$ cat src/rtl/regfile_write_arbiter_if.sv
// Write-port bundle between the writeback sources, the arbiter and the register file.
// The master side drives requests and ClearReq and sees the register-file write port.
// The slave side (the arbiter) owns the grants and the write port.
interface regfile_write_arbiter_if #(
  parameter int NUM_REQ = 3,
  parameter int DATA_W  = 24,
  parameter int ADDR_W  = 4
);
  logic                       clear_req;
  logic [NUM_REQ-1:0]         req_valid;
  logic [NUM_REQ*ADDR_W-1:0]  req_rd;
  logic [NUM_REQ*DATA_W-1:0]  req_data;
  logic [NUM_REQ-1:0]         req_ready;
  logic [ADDR_W-1:0]          rd;
  logic [DATA_W-1:0]          write_data;
  logic                       regwrite;
  logic                       busy;

  modport master (
    output clear_req, req_valid, req_rd, req_data,
    input  req_ready, rd, write_data, regwrite, busy
  );

  modport slave (
    input  clear_req, req_valid, req_rd, req_data,
    output req_ready, rd, write_data, regwrite, busy
  );
endinterface

$ cat src/rtl/regfile_write_arbiter.sv
// Owns the register file's single write port. Sweeps every register to zero after
// reset or on a clear request (the register file has no reset), then shares the port
// among NUM_REQ writeback sources with round-robin arbitration, one write per cycle.
module regfile_write_arbiter #(
  parameter int NUM_REQ  = 3,
  parameter int DATA_W   = 24,
  parameter int ADDR_W   = 4,
  parameter int NUM_REGS = 16
) (
  input  logic                    clk,
  input  logic                    rst_n,
  regfile_write_arbiter_if.slave  bus
);
  localparam int IDX_W = $clog2(NUM_REQ);
  localparam int CNT_W = (NUM_REGS > 1) ? $clog2(NUM_REGS) : 1;

  typedef enum logic {CLEAR, RUN} state_t;

  state_t              state, state_nxt;
  logic [CNT_W-1:0]    cnt;
  logic [IDX_W-1:0]    last, gidx;
  logic [NUM_REQ-1:0]  grant;
  logic                xfer, sweep_done;

  assign sweep_done    = (cnt == CNT_W'(NUM_REGS - 1));
  assign bus.req_ready = grant;
  assign bus.busy      = (state == CLEAR);

  // Round-robin pick: first valid requester after the last winner, wrapping around.
  // A clear request suppresses all grants so nothing is accepted that cycle.
  always_comb begin
    xfer = 1'b0;
    gidx = last;
    if (state == RUN && !bus.clear_req) begin
      for (int k = 1; k <= NUM_REQ; k++) begin
        if (!xfer && bus.req_valid[(int'(last) + k) % NUM_REQ]) begin
          xfer = 1'b1;
          gidx = IDX_W'((int'(last) + k) % NUM_REQ);
        end
      end
    end
    grant = xfer ? (NUM_REQ'(1) << gidx) : '0;
  end

  // State register.
  always_ff @(posedge clk or negedge rst_n) begin
    if (!rst_n) state <= CLEAR;
    else        state <= state_nxt;
  end

  // Next state: leave CLEAR on the edge that issues the final register; a clear
  // request in RUN restarts the sweep. Clear requests during a sweep are ignored.
  always_comb begin
    state_nxt = state;
    case (state)
      CLEAR:   if (sweep_done)    state_nxt = RUN;
      RUN:     if (bus.clear_req) state_nxt = CLEAR;
      default: state_nxt = CLEAR;
    endcase
  end

  // Registered write port, sweep counter and last-winner pointer.
  always_ff @(posedge clk or negedge rst_n) begin
    if (!rst_n) begin
      cnt            <= '0;
      last           <= IDX_W'(NUM_REQ - 1);
      bus.regwrite   <= 1'b0;
      bus.rd         <= '0;
      bus.write_data <= '0;
    end else begin
      case (state)
        CLEAR: begin
          bus.regwrite   <= 1'b1;
          bus.rd         <= ADDR_W'(cnt);
          bus.write_data <= '0;
          cnt            <= sweep_done ? '0 : cnt + 1'b1;
        end
        default: begin
          // cnt is parked at 0 so a clear from RUN always starts at register 0.
          cnt <= '0;
          if (xfer) begin
            bus.regwrite   <= 1'b1;
            bus.rd         <= bus.req_rd[int'(gidx)*ADDR_W +: ADDR_W];
            bus.write_data <= bus.req_data[int'(gidx)*DATA_W +: DATA_W];
            last           <= gidx;
          end else begin
            bus.regwrite   <= 1'b0;
          end
        end
      endcase
    end
  end
endmodule

$ cat src/flat_wrapper.sv
// flat-port wrapper written by rule: the top's interface ports become plain ports
module regfile_write_arbiter_flat 
#(
  parameter int NUM_REQ  = 3,
  parameter int DATA_W   = 24,
  parameter int ADDR_W   = 4,
  parameter int NUM_REGS = 16
)
  (clk, rst_n, bus_clear_req, bus_req_valid, bus_req_rd, bus_req_data, bus_req_ready, bus_rd, bus_write_data, bus_regwrite, bus_busy);
  regfile_write_arbiter_if #(.NUM_REQ(NUM_REQ), .DATA_W(DATA_W), .ADDR_W(ADDR_W)) bus_i ();
  input  logic clk;
  input  logic rst_n;
  input wire logic [$bits(bus_i.clear_req)-1:0] bus_clear_req;
  input wire logic [$bits(bus_i.req_valid)-1:0] bus_req_valid;
  input wire logic [$bits(bus_i.req_rd)-1:0] bus_req_rd;
  input wire logic [$bits(bus_i.req_data)-1:0] bus_req_data;
  output wire logic [$bits(bus_i.req_ready)-1:0] bus_req_ready;
  output wire logic [$bits(bus_i.rd)-1:0] bus_rd;
  output wire logic [$bits(bus_i.write_data)-1:0] bus_write_data;
  output wire logic [$bits(bus_i.regwrite)-1:0] bus_regwrite;
  output wire logic [$bits(bus_i.busy)-1:0] bus_busy;
  assign bus_i.clear_req = bus_clear_req;
  assign bus_i.req_valid = bus_req_valid;
  assign bus_i.req_rd = bus_req_rd;
  assign bus_i.req_data = bus_req_data;
  assign bus_req_ready = bus_i.req_ready;
  assign bus_rd = bus_i.rd;
  assign bus_write_data = bus_i.write_data;
  assign bus_regwrite = bus_i.regwrite;
  assign bus_busy = bus_i.busy;
  regfile_write_arbiter #(.NUM_REQ(NUM_REQ), .DATA_W(DATA_W), .ADDR_W(ADDR_W), .NUM_REGS(NUM_REGS)) u_core (.clk(clk), .rst_n(rst_n), .bus(bus_i));
endmodule
$ cat config.mk
export PLATFORM = ihp-sg13g2
export DESIGN_NAME = regfile_write_arbiter_flat
export DESIGN_NICKNAME = d
export VERILOG_FILES = /design/src/rtl/regfile_write_arbiter_if.sv /design/src/rtl/regfile_write_arbiter.sv /design/src/flat_wrapper.sv
export SDC_FILE = /design/constraint.sdc
export NUM_CORES = 1
export LEC_CHECK = 0
export BUFFER_PORTS_ARGS = -buffer_cell sg13g2_buf_1
export CAP_MARGIN = 30
export CORE_ASPECT_RATIO = 0.5
export CORE_MARGIN = 22
export CORE_UTILIZATION = 45
export DETAILED_ROUTE_END_ITERATION = 7
export PLACE_DENSITY = 0.8
export SLEW_MARGIN = 20
export SYNTH_ARGS = -nofsm -noshare
export SYNTH_HDL_FRONTEND = slang
export SYNTH_SLANG_ARGS = --single-unit
$ cat constraint.sdc
create_clock -name clk -period 1.5 [get_ports clk]
set_input_delay 0.225 -clock clk [delete_from_list [all_inputs] [get_ports clk]]
set_output_delay 0.225 -clock clk [all_outputs]
set_load 0.01 [all_outputs]
==> results.md, run 1 <==
- Clock buffer count from CTS: 9
- Status: complete, no violations
- Reg clk slew, reported paths: 0.04 ns
- Area inside the core boundary: 7550 µm²
- Top cell type's share of synthesized area: 50.1%
- Leakage Power: 0.205 µW
- Diode count: 0
- Setup Buffers After CTS: 0
- Worst hold path class: in -> reg
- Upper clock frequency limit: 0.723 GHz
- Total number of vias: 2035
- Critical path type: reg -> out
- Kind of end point of the critical path: output pin
- CP arrival: 1.16 ns
- Library cell with the largest summed area after synthesis: sg13g2_dfrbpq_1
- Final weighted congestion in routability-driven placement: 0.589
- Fraction of final layout cells with drive strength greater than 1: 8.24%
- Register bit total from synthesis: 36
- Ranking of synthesized cells by instance count: 46 x sg13g2_nand2_1, 36 x sg13g2_dfrbpq_1, 28 x sg13g2_nand3_1
- Count of final setup violators: 0
- Number of remaining DRC errors: 0
- Ratio of total power to cell area: 591 nW/µm²
- Post-synthesis instance total: 216
- PortBufs: 122
- Count of unique library cells instantiated by Yosys: 30
- Number of placement rows: 16
- Setup Skew: 0.00669 ns
- Maximum number of pins on one net before global-route repair: 9
- Well-Tap Cells: 0
- Critical Path Start Type: flop
- Final Slew Violations: 0
- Yosys warns: 1
- Overall die area: 18000 µm²
- Number of antenna violations at the first check in global routing: 0
- Final critical delay including setup and external delays: 1.38 ns
- Max IR drop VDD: 10.4 mV
- Drt total wl: 9.97 mm
- Number of nets with antenna violations after routing: 0
- TritonRoute pass-1 iters: 4
- Post-synthesis instance area: 3520 µm²
- Residual overflow from global routing: 0
- Multiplexer share of the synthesized area: 2.06%
- Unrepaired setup endpoints after global routing: false
- Final Hold Viols: 0
- Share of synthesized area occupied by flip-flops and latches: 50.1%
- PnR Total Power: 2720 µW
- Detailed-route wire length per cell: 27.4 µm
- Width of the die: 169 µm
- Clock tree from TritonCTS: done
- Maximum fanout along the worst path: 8
- Effective utilization at floorplan: 46.7%
- Total number of clock tree sinks: 36
- Root buffer cell: sg13g2_buf_4
- Fin Setup TNS: 0 ns
- Clock tree buffer depth: 2
- Number of vias per cell after detailed routing: 5.59
- Post-DP HPWL: 8.46 mm
- Count of boundary I/O pins: 123
- Detailed Route Iter0 Violations: 76
- Area fraction in compound gates after synthesis: 13.3%
- Final net count: 452
- XOR/XNOR Fraction of Synth Area: 1.24%
- Layout Area Growth over Synthesis: 30.4%
- Actual transition at the worst max-transition pin: 0.317 ns
- Dominant combinational cell family by area after synthesis: simple AND/OR/NAND/NOR gates
- Most frequent cell after synthesis: sg13g2_nand2_1
- Cell types with the largest area share after synthesis: sg13g2_dfrbpq_1 50%, sg13g2_nand2_1 9.5%, sg13g2_a22oi_1 8.0%
- Via count of the first global-routing pass: 2138
- Final worst path period share: 92.2%
- Later-pin clock latency in the skew report: 0.22 ns
- Max-Cap Viols: 0
- Primary flip-flop cell chosen by synthesis mapping: sg13g2_dfrbpq_1
- Share of the core filled with cells in the final layout: 60.8%
- Total global routing track utilization: 7.65%
- Die Y-Extent: 107 µm
- Count of H-tree levels built during CTS: 3
- Syn Nets: 306
- Mean instance size in the synthesized netlist: 16.3 µm²
- Pins over their fanout limit: 0
- Critical path data required time: 1.27 ns
- Number of buffers added to fix hold violations after cts: 0
- Max transition margin: 87.3%
- First-pass GRT wire length: 15.2 mm
- Simple-gate area share of the yosys netlist: 26.9%
- Total of cells resized after clock tree synthesis: 0
[state kept, by name (all words and copies together), names as in the netlist]
| signal | count |
|---|---|
| u_core.bus.rd | 4 |
| u_core.bus.regwrite | 1 |
| u_core.bus.write_data | 24 |
| u_core.cnt | 4 |
| u_core.last | 2 |
| u_core.state | 1 |
[placed cells by master (no fill, tap or decap), types with 3 or more instances in the layout]
master | netlist | final
sg13g2_a22oi_1 | 26 | 26
sg13g2_buf_1 | 3 | 138
sg13g2_inv_1 | 9 | 13
sg13g2_o21ai_1 | 7 | 7
sg13g2_buf_4 | 2 | 9
sg13g2_nand2_2 | 10 | 10
sg13g2_dfrbpq_1 | 36 | 36
sg13g2_nand2_1 | 46 | 46
sg13g2_a21o_1 | 3 | 3
sg13g2_buf_2 | 1 | 5
sg13g2_nor2_1 | 8 | 8
sg13g2_a221oi_1 | 3 | 3
sg13g2_nor2b_1 | 4 | 4
sg13g2_a21oi_1 | 3 | 3
sg13g2_mux2_1 | 4 | 4
sg13g2_nand3_1 | 28 | 28
sg13g2_and2_1 | 3 | 3
sg13g2_nand2b_1 | 3 | 3
[layout make-up]
class	count	area, µm²
repair buffers	145	1090
clock buffers	9	131
clock inverters	4	21.8
multi-input cells	161	1530
inverters	9	49.0
fillers	424	2960
flip-flops and latches	36	1760
[per-layer routing]
layer	wire length (µm)	GRT usage (%)	part of all wire (%)
Metal5	30	0	0.30
Metal4	188	0.0789	1.9
Metal3	3650	10.2	37
Metal2	6100	22.0	61
[critical path, stage by stage (launching register included)]
cell and delay (ns):
sg13g2_dfrbpq_1 0.20, sg13g2_nor2b_2 0.18, sg13g2_and2_1 0.13, sg13g2_and3_1 0.13, sg13g2_buf_1 0.17, sg13g2_buf_1 0.13
[logic make-up after synthesis]
| family | count (synthesis) |
|---|---|
| and+or+nand+nor | 111 |
| buffers and inverters | 19 |
| AOI/OAI and AO/OA | 43 |
| muxes | 4 |
| DFF | 36 |
| xor gates and xnor gates | 3 |
[through the flow]
stage | hold WS, ns | instances | cell area (µm²) | worst slack [ns]
finish | 0.173 | 364 | 4590 | 0.117
CTS | 0.162 | 364 | 4590 | 0.0967
detailed placement | 0.297 | 351 | 4440 | 0.155
floorplan | 0.271 | 216 | 3520 | 0.368
global route | 0.156 | 364 | 4590 | 0.0147
global placement | 0.290 | 351 | 4440 | 0.153
[report_power, final]
| part | total, µW | internal, µW | switching, µW |
|---|---|---|---|
| combinational | 594 | 278 | 316 |
| clock | 457 | 228 | 229 |
| sequential | 1660 | 1570 | 93.0 |
| total | 2720 | 2080 | 637 |
[final timing paths]
kind / from / end / slack, ns / cells after the start
worst max-delay path: u_core.state$_DFF_PN0_ / bus_req_ready[2] / 0.12 / 5
worst min-delay path: bus_req_rd[1] / u_core.bus.rd[1]$_DFFE_PN0P_ / 0.17 / 3
worst max register to register: u_core.last[0]$_DFFE_PN0P_ / u_core.bus.rd[0]$_DFFE_PN0P_ / 0.25 / 5
worst min register to register: u_core.bus.rd[0]$_DFFE_PN0P_ / u_core.bus.rd[0]$_DFFE_PN0P_ / 0.30 / 2
max in group asynchronous: rst_n / u_core.bus.write_data[11]$_DFFE_PN0P_ / 0.80 / 3
min in group asynchronous: rst_n / u_core.cnt[0]$_DFF_PN0_ / 0.30 / 1
Power figures use the tool's default switching activity.
==> inputs of run 2 (changes only) <==
--- a/config.mk
+++ b/config.mk
@@ -8,5 +8,5 @@
 export BUFFER_PORTS_ARGS = -buffer_cell sg13g2_buf_1
 export CAP_MARGIN = 30
-export CORE_ASPECT_RATIO = 0.5
+export CORE_ASPECT_RATIO = 1.25
 export CORE_MARGIN = 22
 export CORE_UTILIZATION = 45
==> constraint.sdc (replaced) <==
create_clock -name clk -period 1.5 [get_ports clk]
set_input_delay 0.15 -clock clk [delete_from_list [all_inputs] [get_ports clk]]
set_output_delay 0.15 -clock clk [all_outputs]
set_load 0.01 [all_outputs]
==> results.md, run 2 (synthesis gave the netlist of run 1 again) <==
- Root buffer cell: sg13g2_buf_4
- Largest regs: u_core.bus.write_data (24), u_core.bus.rd (4), u_core.cnt (4)
- Detailed Route Iter0 Violations: 91
- Number of flip-flops under the largest register name: 24
- Number of buffers added to fix hold violations after cts: 0
- Cell Chain, Critical Path: nor2b_2 -> and2_1 -> and3_1 -> buf_2 -> buf_1
- Commonest non-fill, non-tap cells in the layout: 140 x sg13g2_buf_1, 46 x sg13g2_nand2_1, 36 x sg13g2_dfrbpq_1
- Area inside the core boundary: 7440 µm²
- Clock tree from TritonCTS: done
- Count of H-tree levels built during CTS: 3
- Final worst path period share: 95.7%
- Number of placement rows: 25
- Max-Cap Viols: 0
- Ratio of total power to cell area: 587 nW/µm²
- Final weighted congestion in routability-driven placement: 0.567
- Total number of clock tree sinks: 36
- Number of remaining DRC errors: 0
- Total area of multi-input combinational cells: 1530 µm²
- Critical path data required time: 1.35 ns
- TritonRoute pass-1 iters: 5
- Maximum number of pins on one net before global-route repair: 9
- Critical Path Start Type: flop
- Leakage Power: 0.196 µW
- Total global routing track utilization: 7.60%
- Final Slew Violations: 0
- Effective utilization at floorplan: 47.3%
- Well-Tap Cells: 0
- Residual overflow from global routing: 0
- Clock tree buffer depth: 2
- Max IR drop VDD: 10.8 mV
- Fill cell count: 416
- Wire length on Metal2: 5.51 mm
- Number of vias per cell after detailed routing: 5.42
- First-pass GRT wire length: 14.5 mm
- Fraction of final layout cells with drive strength greater than 1: 8.70%
- Layout Area Growth over Synthesis: 31.1%
- Delay of the slowest cell on the worst path: 0.24 ns
- Most flop-heavy register: u_core.bus.write_data
- Upper clock frequency limit: 0.696 GHz
- Post-DP HPWL: 8.26 mm
- Fin Setup TNS: 0 ns
- Die Y-Extent: 143 µm
- Leading cell type in the layout, fill and taps excluded: sg13g2_buf_1
- Kind of end point of the critical path: output pin
- Count of boundary I/O pins: 123
- Fin Hold WS: 0.0996 ns
- Diode count: 0
- Amount of wire on Metal3 after detailed routing: 3.93 mm
- Number of nets with antenna violations after routing: 0
- Uppermost layer routed: Metal4
- Final critical delay including setup and external delays: 1.44 ns
- Worst-case register-to-register setup slack: 0.18 ns
- Critical path type: reg -> out
- Width of the die: 123 µm
- Via count of the first global-routing pass: 2050
- CP arrival: 1.29 ns
- Later-pin clock latency in the skew report: 0.22 ns
- Final net count: 456
- Worst hold path class: in -> reg
- Overall die area: 17600 µm²
- Detailed-route wire length per cell: 26.1 µm
- Clock buffer count from CTS: 9
- Drt total wl: 9.60 mm
- Number of antenna violations at the first check in global routing: 0
- Cell type group with the largest total delay on the critical path: simple AND/OR/NAND/NOR gates
- Final Hold Viols: 0
- PortBufs: 122
- Routed length on Metal4: 155 µm
- Total number of vias: 1994
- Pins over their fanout limit: 0
- Maximum fanout along the worst path: 8
- Status: complete, no violations
- Reg clk slew, reported paths: 0.04 ns
- Setup Skew: 0.00760 ns
- Number of buffer and inverter instances along the worst setup path: 2
- Area occupied by registers: 1760 µm²
- Max transition margin: 88.6%
- Count of final setup violators: 0
- Actual transition at the worst max-transition pin: 0.287 ns
- Slowest stage cell on the critical path: sg13g2_dfrbpq_1
run 2: cell types whose count changed in the layout (fill, tap and decap cells not counted):
cell	previous run	this run
sg13g2_buf_1	138	140
sg13g2_buf_2	5	7
sg13g2_buf_4	9	10
sg13g2_buf_8	2	1
run 2: worst reg2reg max path, delay by kind of cell (launching register included):
kind	cells	stage delay, ns
and+or+nand+nor	4	0.59
DFF	1	0.24
buffers and inverters	2	0.30
AOI/OAI and AO/OA	1	0.08
run 2: power by group:
part           internal [µW]  switching [µW]
clock                    228             219
combinational            278             317
sequential              1570            95.3
run 2: final timing paths:
kind	startpoint	end	cells past startpoint
worst max-delay path	u_core.state$_DFF_PN0_	bus_req_ready[2]	5
worst min-delay path	bus_req_data[37]	u_core.bus.write_data[13]$_DFFE_PN0P_	3
worst max register to register	u_core.state$_DFF_PN0_	u_core.bus.write_data[9]$_DFFE_PN0P_	7
worst min register to register	u_core.cnt[0]$_DFF_PN0_	u_core.cnt[0]$_DFF_PN0_	1
max in group asynchronous	rst_n	u_core.bus.write_data[11]$_DFFE_PN0P_	3
min in group asynchronous	rst_n	u_core.bus.rd[3]$_DFFE_PN0P_	1
run 2: final cells by class:
class | count | share of cell area [%]
Sequential cell | 36 | 38.2
Multi-Input combinational cell | 161 | 33.2
Timing Repair Buffer | 149 | 24.2
Clock buffer | 9 | 2.83
Inverter | 9 | 1.06
Clock inverter | 4 | 0.472
run 2: through the flow:
step,total power [µW],area (µm²),instances,setup WS [ns],utilization [%]
2_1_floorplan,2050,3520,216,0.380,-
3_3_place_gp,2250,4440,352,0.250,59.7
3_5_place_dp,2270,4440,352,0.210,59.7
4_1_cts,2710,4590,365,0.0438,61.7
5_1_grt,2830,4620,368,-0.00403,62.0
6_report,2710,4620,368,0.0639,62.0
run 2: what timing repair did:
| action | in CTS | in global routing |
|---|---|---|
| hold endpoints to repair | 0 | 0 |
| setup buffers | 0 | 3 |
| resized for setup | 0 | 1 |
| endpoints found under the setup margin | 0 | 2 |
run 2: per-layer routing:
layer,GRT usage [%],vias up
Metal1,-,1083
Metal2,21.1,864
Metal3,10.8,47
Metal4,0,0
Metal5,0,-
==> inputs of run 3 (changes only) <==
- clock period: 1.5 -> 1.74 ns (I/O delays scaled with it)
==> results.md, run 3 (synthesis gave the netlist of run 1 again) <==
- TritonRoute pass-1 iters: 4
- Clock tree buffer depth: 2
- Count of H-tree levels built during CTS: 3
- Internal cell power: 1780 µW
- Kind of end point of the critical path: output pin
- Final worst path period share: 81.3%
- Routed length on Metal4: 235 µm
- Setup Skew: 0.00508 ns
- Fraction of final layout cells with drive strength greater than 1: 7.14%
- Number of antenna violations at the first check in global routing: 0
- Number of remaining DRC errors: 0
- Max transition margin: 88.4%
- CP arrival: 1.24 ns
- Most flop-heavy register: u_core.bus.write_data
- Later-pin clock latency in the skew report: 0.22 ns
- Critical Path Start Type: flop
- Via count of the first global-routing pass: 2028
- Die Y-Extent: 143 µm
- Fin Hold WS: 0.122 ns
- Final net count: 452
- Number of vias per cell after detailed routing: 5.42
- Number of placement rows: 25
- Clock tree from TritonCTS: done
- Share of the core filled with cells in the final layout: 61.3%
- Largest regs: u_core.bus.write_data (24), u_core.bus.rd (4), u_core.cnt (4)
- Ratio of total power to cell area: 508 nW/µm²
- Worst hold path class: in -> reg
- Total of cells resized after clock tree synthesis: 0
- Area inside the core boundary: 7440 µm²
- Actual transition at the worst max-transition pin: 0.290 ns
- Cell count of the worst reg-to-reg path: 7
- Post-DP HPWL: 8.25 mm
- Reg clk slew, reported paths: 0.04 ns
- Critical path type: reg -> out
- Clock group share of total power: 16.5%
- Switching portion of total power: 23.1%
- Unrepaired setup endpoints after global routing: false
- Final critical delay including setup and external delays: 1.42 ns
- Diode count: 0
- Number of flip-flops under the largest register name: 24
- Clock buffer count from CTS: 9
- Detailed-route wire length per cell: 26.3 µm
- Max IR drop VDD: 2.61 mV
- Well-Tap Cells: 0
- Number of buffers added to fix hold violations after cts: 0
- First-pass GRT wire length: 14.4 mm
- Maximum number of pins on one net before global-route repair: 9
- Setup Buffers After CTS: 0
- Total number of clock tree sinks: 36
- Residual overflow from global routing: 0
- Status: complete, no violations
- Upper clock frequency limit: 0.707 GHz
- Amount of wire on Metal3 after detailed routing: 3.85 mm
- Pins over their fanout limit: 0
- Overall die area: 17600 µm²
- Count of final setup violators: 0
- Maximum fanout along the worst path: 8
- Final Hold Viols: 0
- Wire length on Metal2: 5.48 mm
- Root buffer cell: sg13g2_buf_4
- Fin Setup TNS: 0 ns
- Critical path data required time: 1.57 ns
- Effective utilization at floorplan: 47.3%
- Number of nets with antenna violations after routing: 0
- Count of boundary I/O pins: 123
- Layout Area Growth over Synthesis: 29.5%
- Max-Cap Viols: 0
- Share of total power in combinational logic: 21.6%
- Total net switching power: 535 µW
- Final weighted congestion in routability-driven placement: 0.569
- Fraction of power consumed by sequential logic: 61.9%
- Width of the die: 123 µm
- Leakage Power: 0.196 µW
- Commonest non-fill, non-tap cells in the layout: 142 x sg13g2_buf_1, 46 x sg13g2_nand2_1, 36 x sg13g2_dfrbpq_1
- Leading cell type in the layout, fill and taps excluded: sg13g2_buf_1
- PortBufs: 122
- Total global routing track utilization: 7.64%
- Hold Crit Depth: 3
- Drt total wl: 9.58 mm
- Detailed Route Iter0 Violations: 124
- Final Slew Violations: 0
- Total number of vias: 1973
-- run 3: worst max-delay path: stages (launching register included) --
cell and delay, ns:
sg13g2_dfrbpq_1 0.20, sg13g2_nor2b_2 0.19, sg13g2_and2_1 0.13, sg13g2_and3_1 0.22
sg13g2_buf_2 0.16, sg13g2_buf_1 0.11
-- run 3: layer usage --
layer	vias up	GRT usage, %	part of all wire (%)
Metal1	1075	-	-
Metal2	858	21.4	57
Metal3	38	10.7	40
Metal4	2	0.0554	2.5
Metal5	-	0	0.052
-- run 3: cell type report --
class	instances	area (µm²)
inverters	9	49.0
multi-input cells	161	1530
clock inverters	4	21.8
clock buffers	9	131
fillers	424	2880
repair buffers	145	1060
flip-flops and latches	36	1760
-- run 3: path summary, 6_finish.rpt --
kind / endpoint / slack (ns) / startpoint
min in group asynchronous: u_core.bus.rd[3]$_DFFE_PN0P_ / 0.29 / rst_n
min: u_core.bus.write_data[2]$_DFFE_PN0P_ / 0.12 / bus_req_data[26]
max: bus_req_ready[2] / 0.32 / u_core.state$_DFF_PN0_
max reg2reg: u_core.bus.write_data[15]$_DFFE_PN0P_ / 0.37 / u_core.state$_DFF_PN0_
min reg2reg: u_core.cnt[0]$_DFF_PN0_ / 0.32 / u_core.cnt[0]$_DFF_PN0_
max in group asynchronous: u_core.bus.write_data[14]$_DFFE_PN0P_ / 0.99 / rst_n
-- run 3: through the flow --
| stage | instance area, µm² | worst slack (ns) | std cells | total power [µW] |
|---|---|---|---|---|
| after floorplan | 3520 | 0.620 | 216 | 1770 |
| after global placement | 4410 | 0.405 | 351 | 1930 |
| after detailed placement | 4410 | 0.389 | 351 | 1950 |
| after CTS | 4560 | 0.314 | 364 | 2340 |
| after global routing | 4560 | 0.205 | 364 | 2440 |
| final | 4560 | 0.325 | 364 | 2320 |
-- run 3: power by group through the flow --
stage	clock network (µW)	registers, µW	logic (µW)
2_1_floorplan	0	1450	317
3_5_place_dp	0	1450	502
6_report	383	1430	500
3_3_place_gp	0	1440	490
4_1_cts	397	1430	507
5_1_grt	437	1450	559
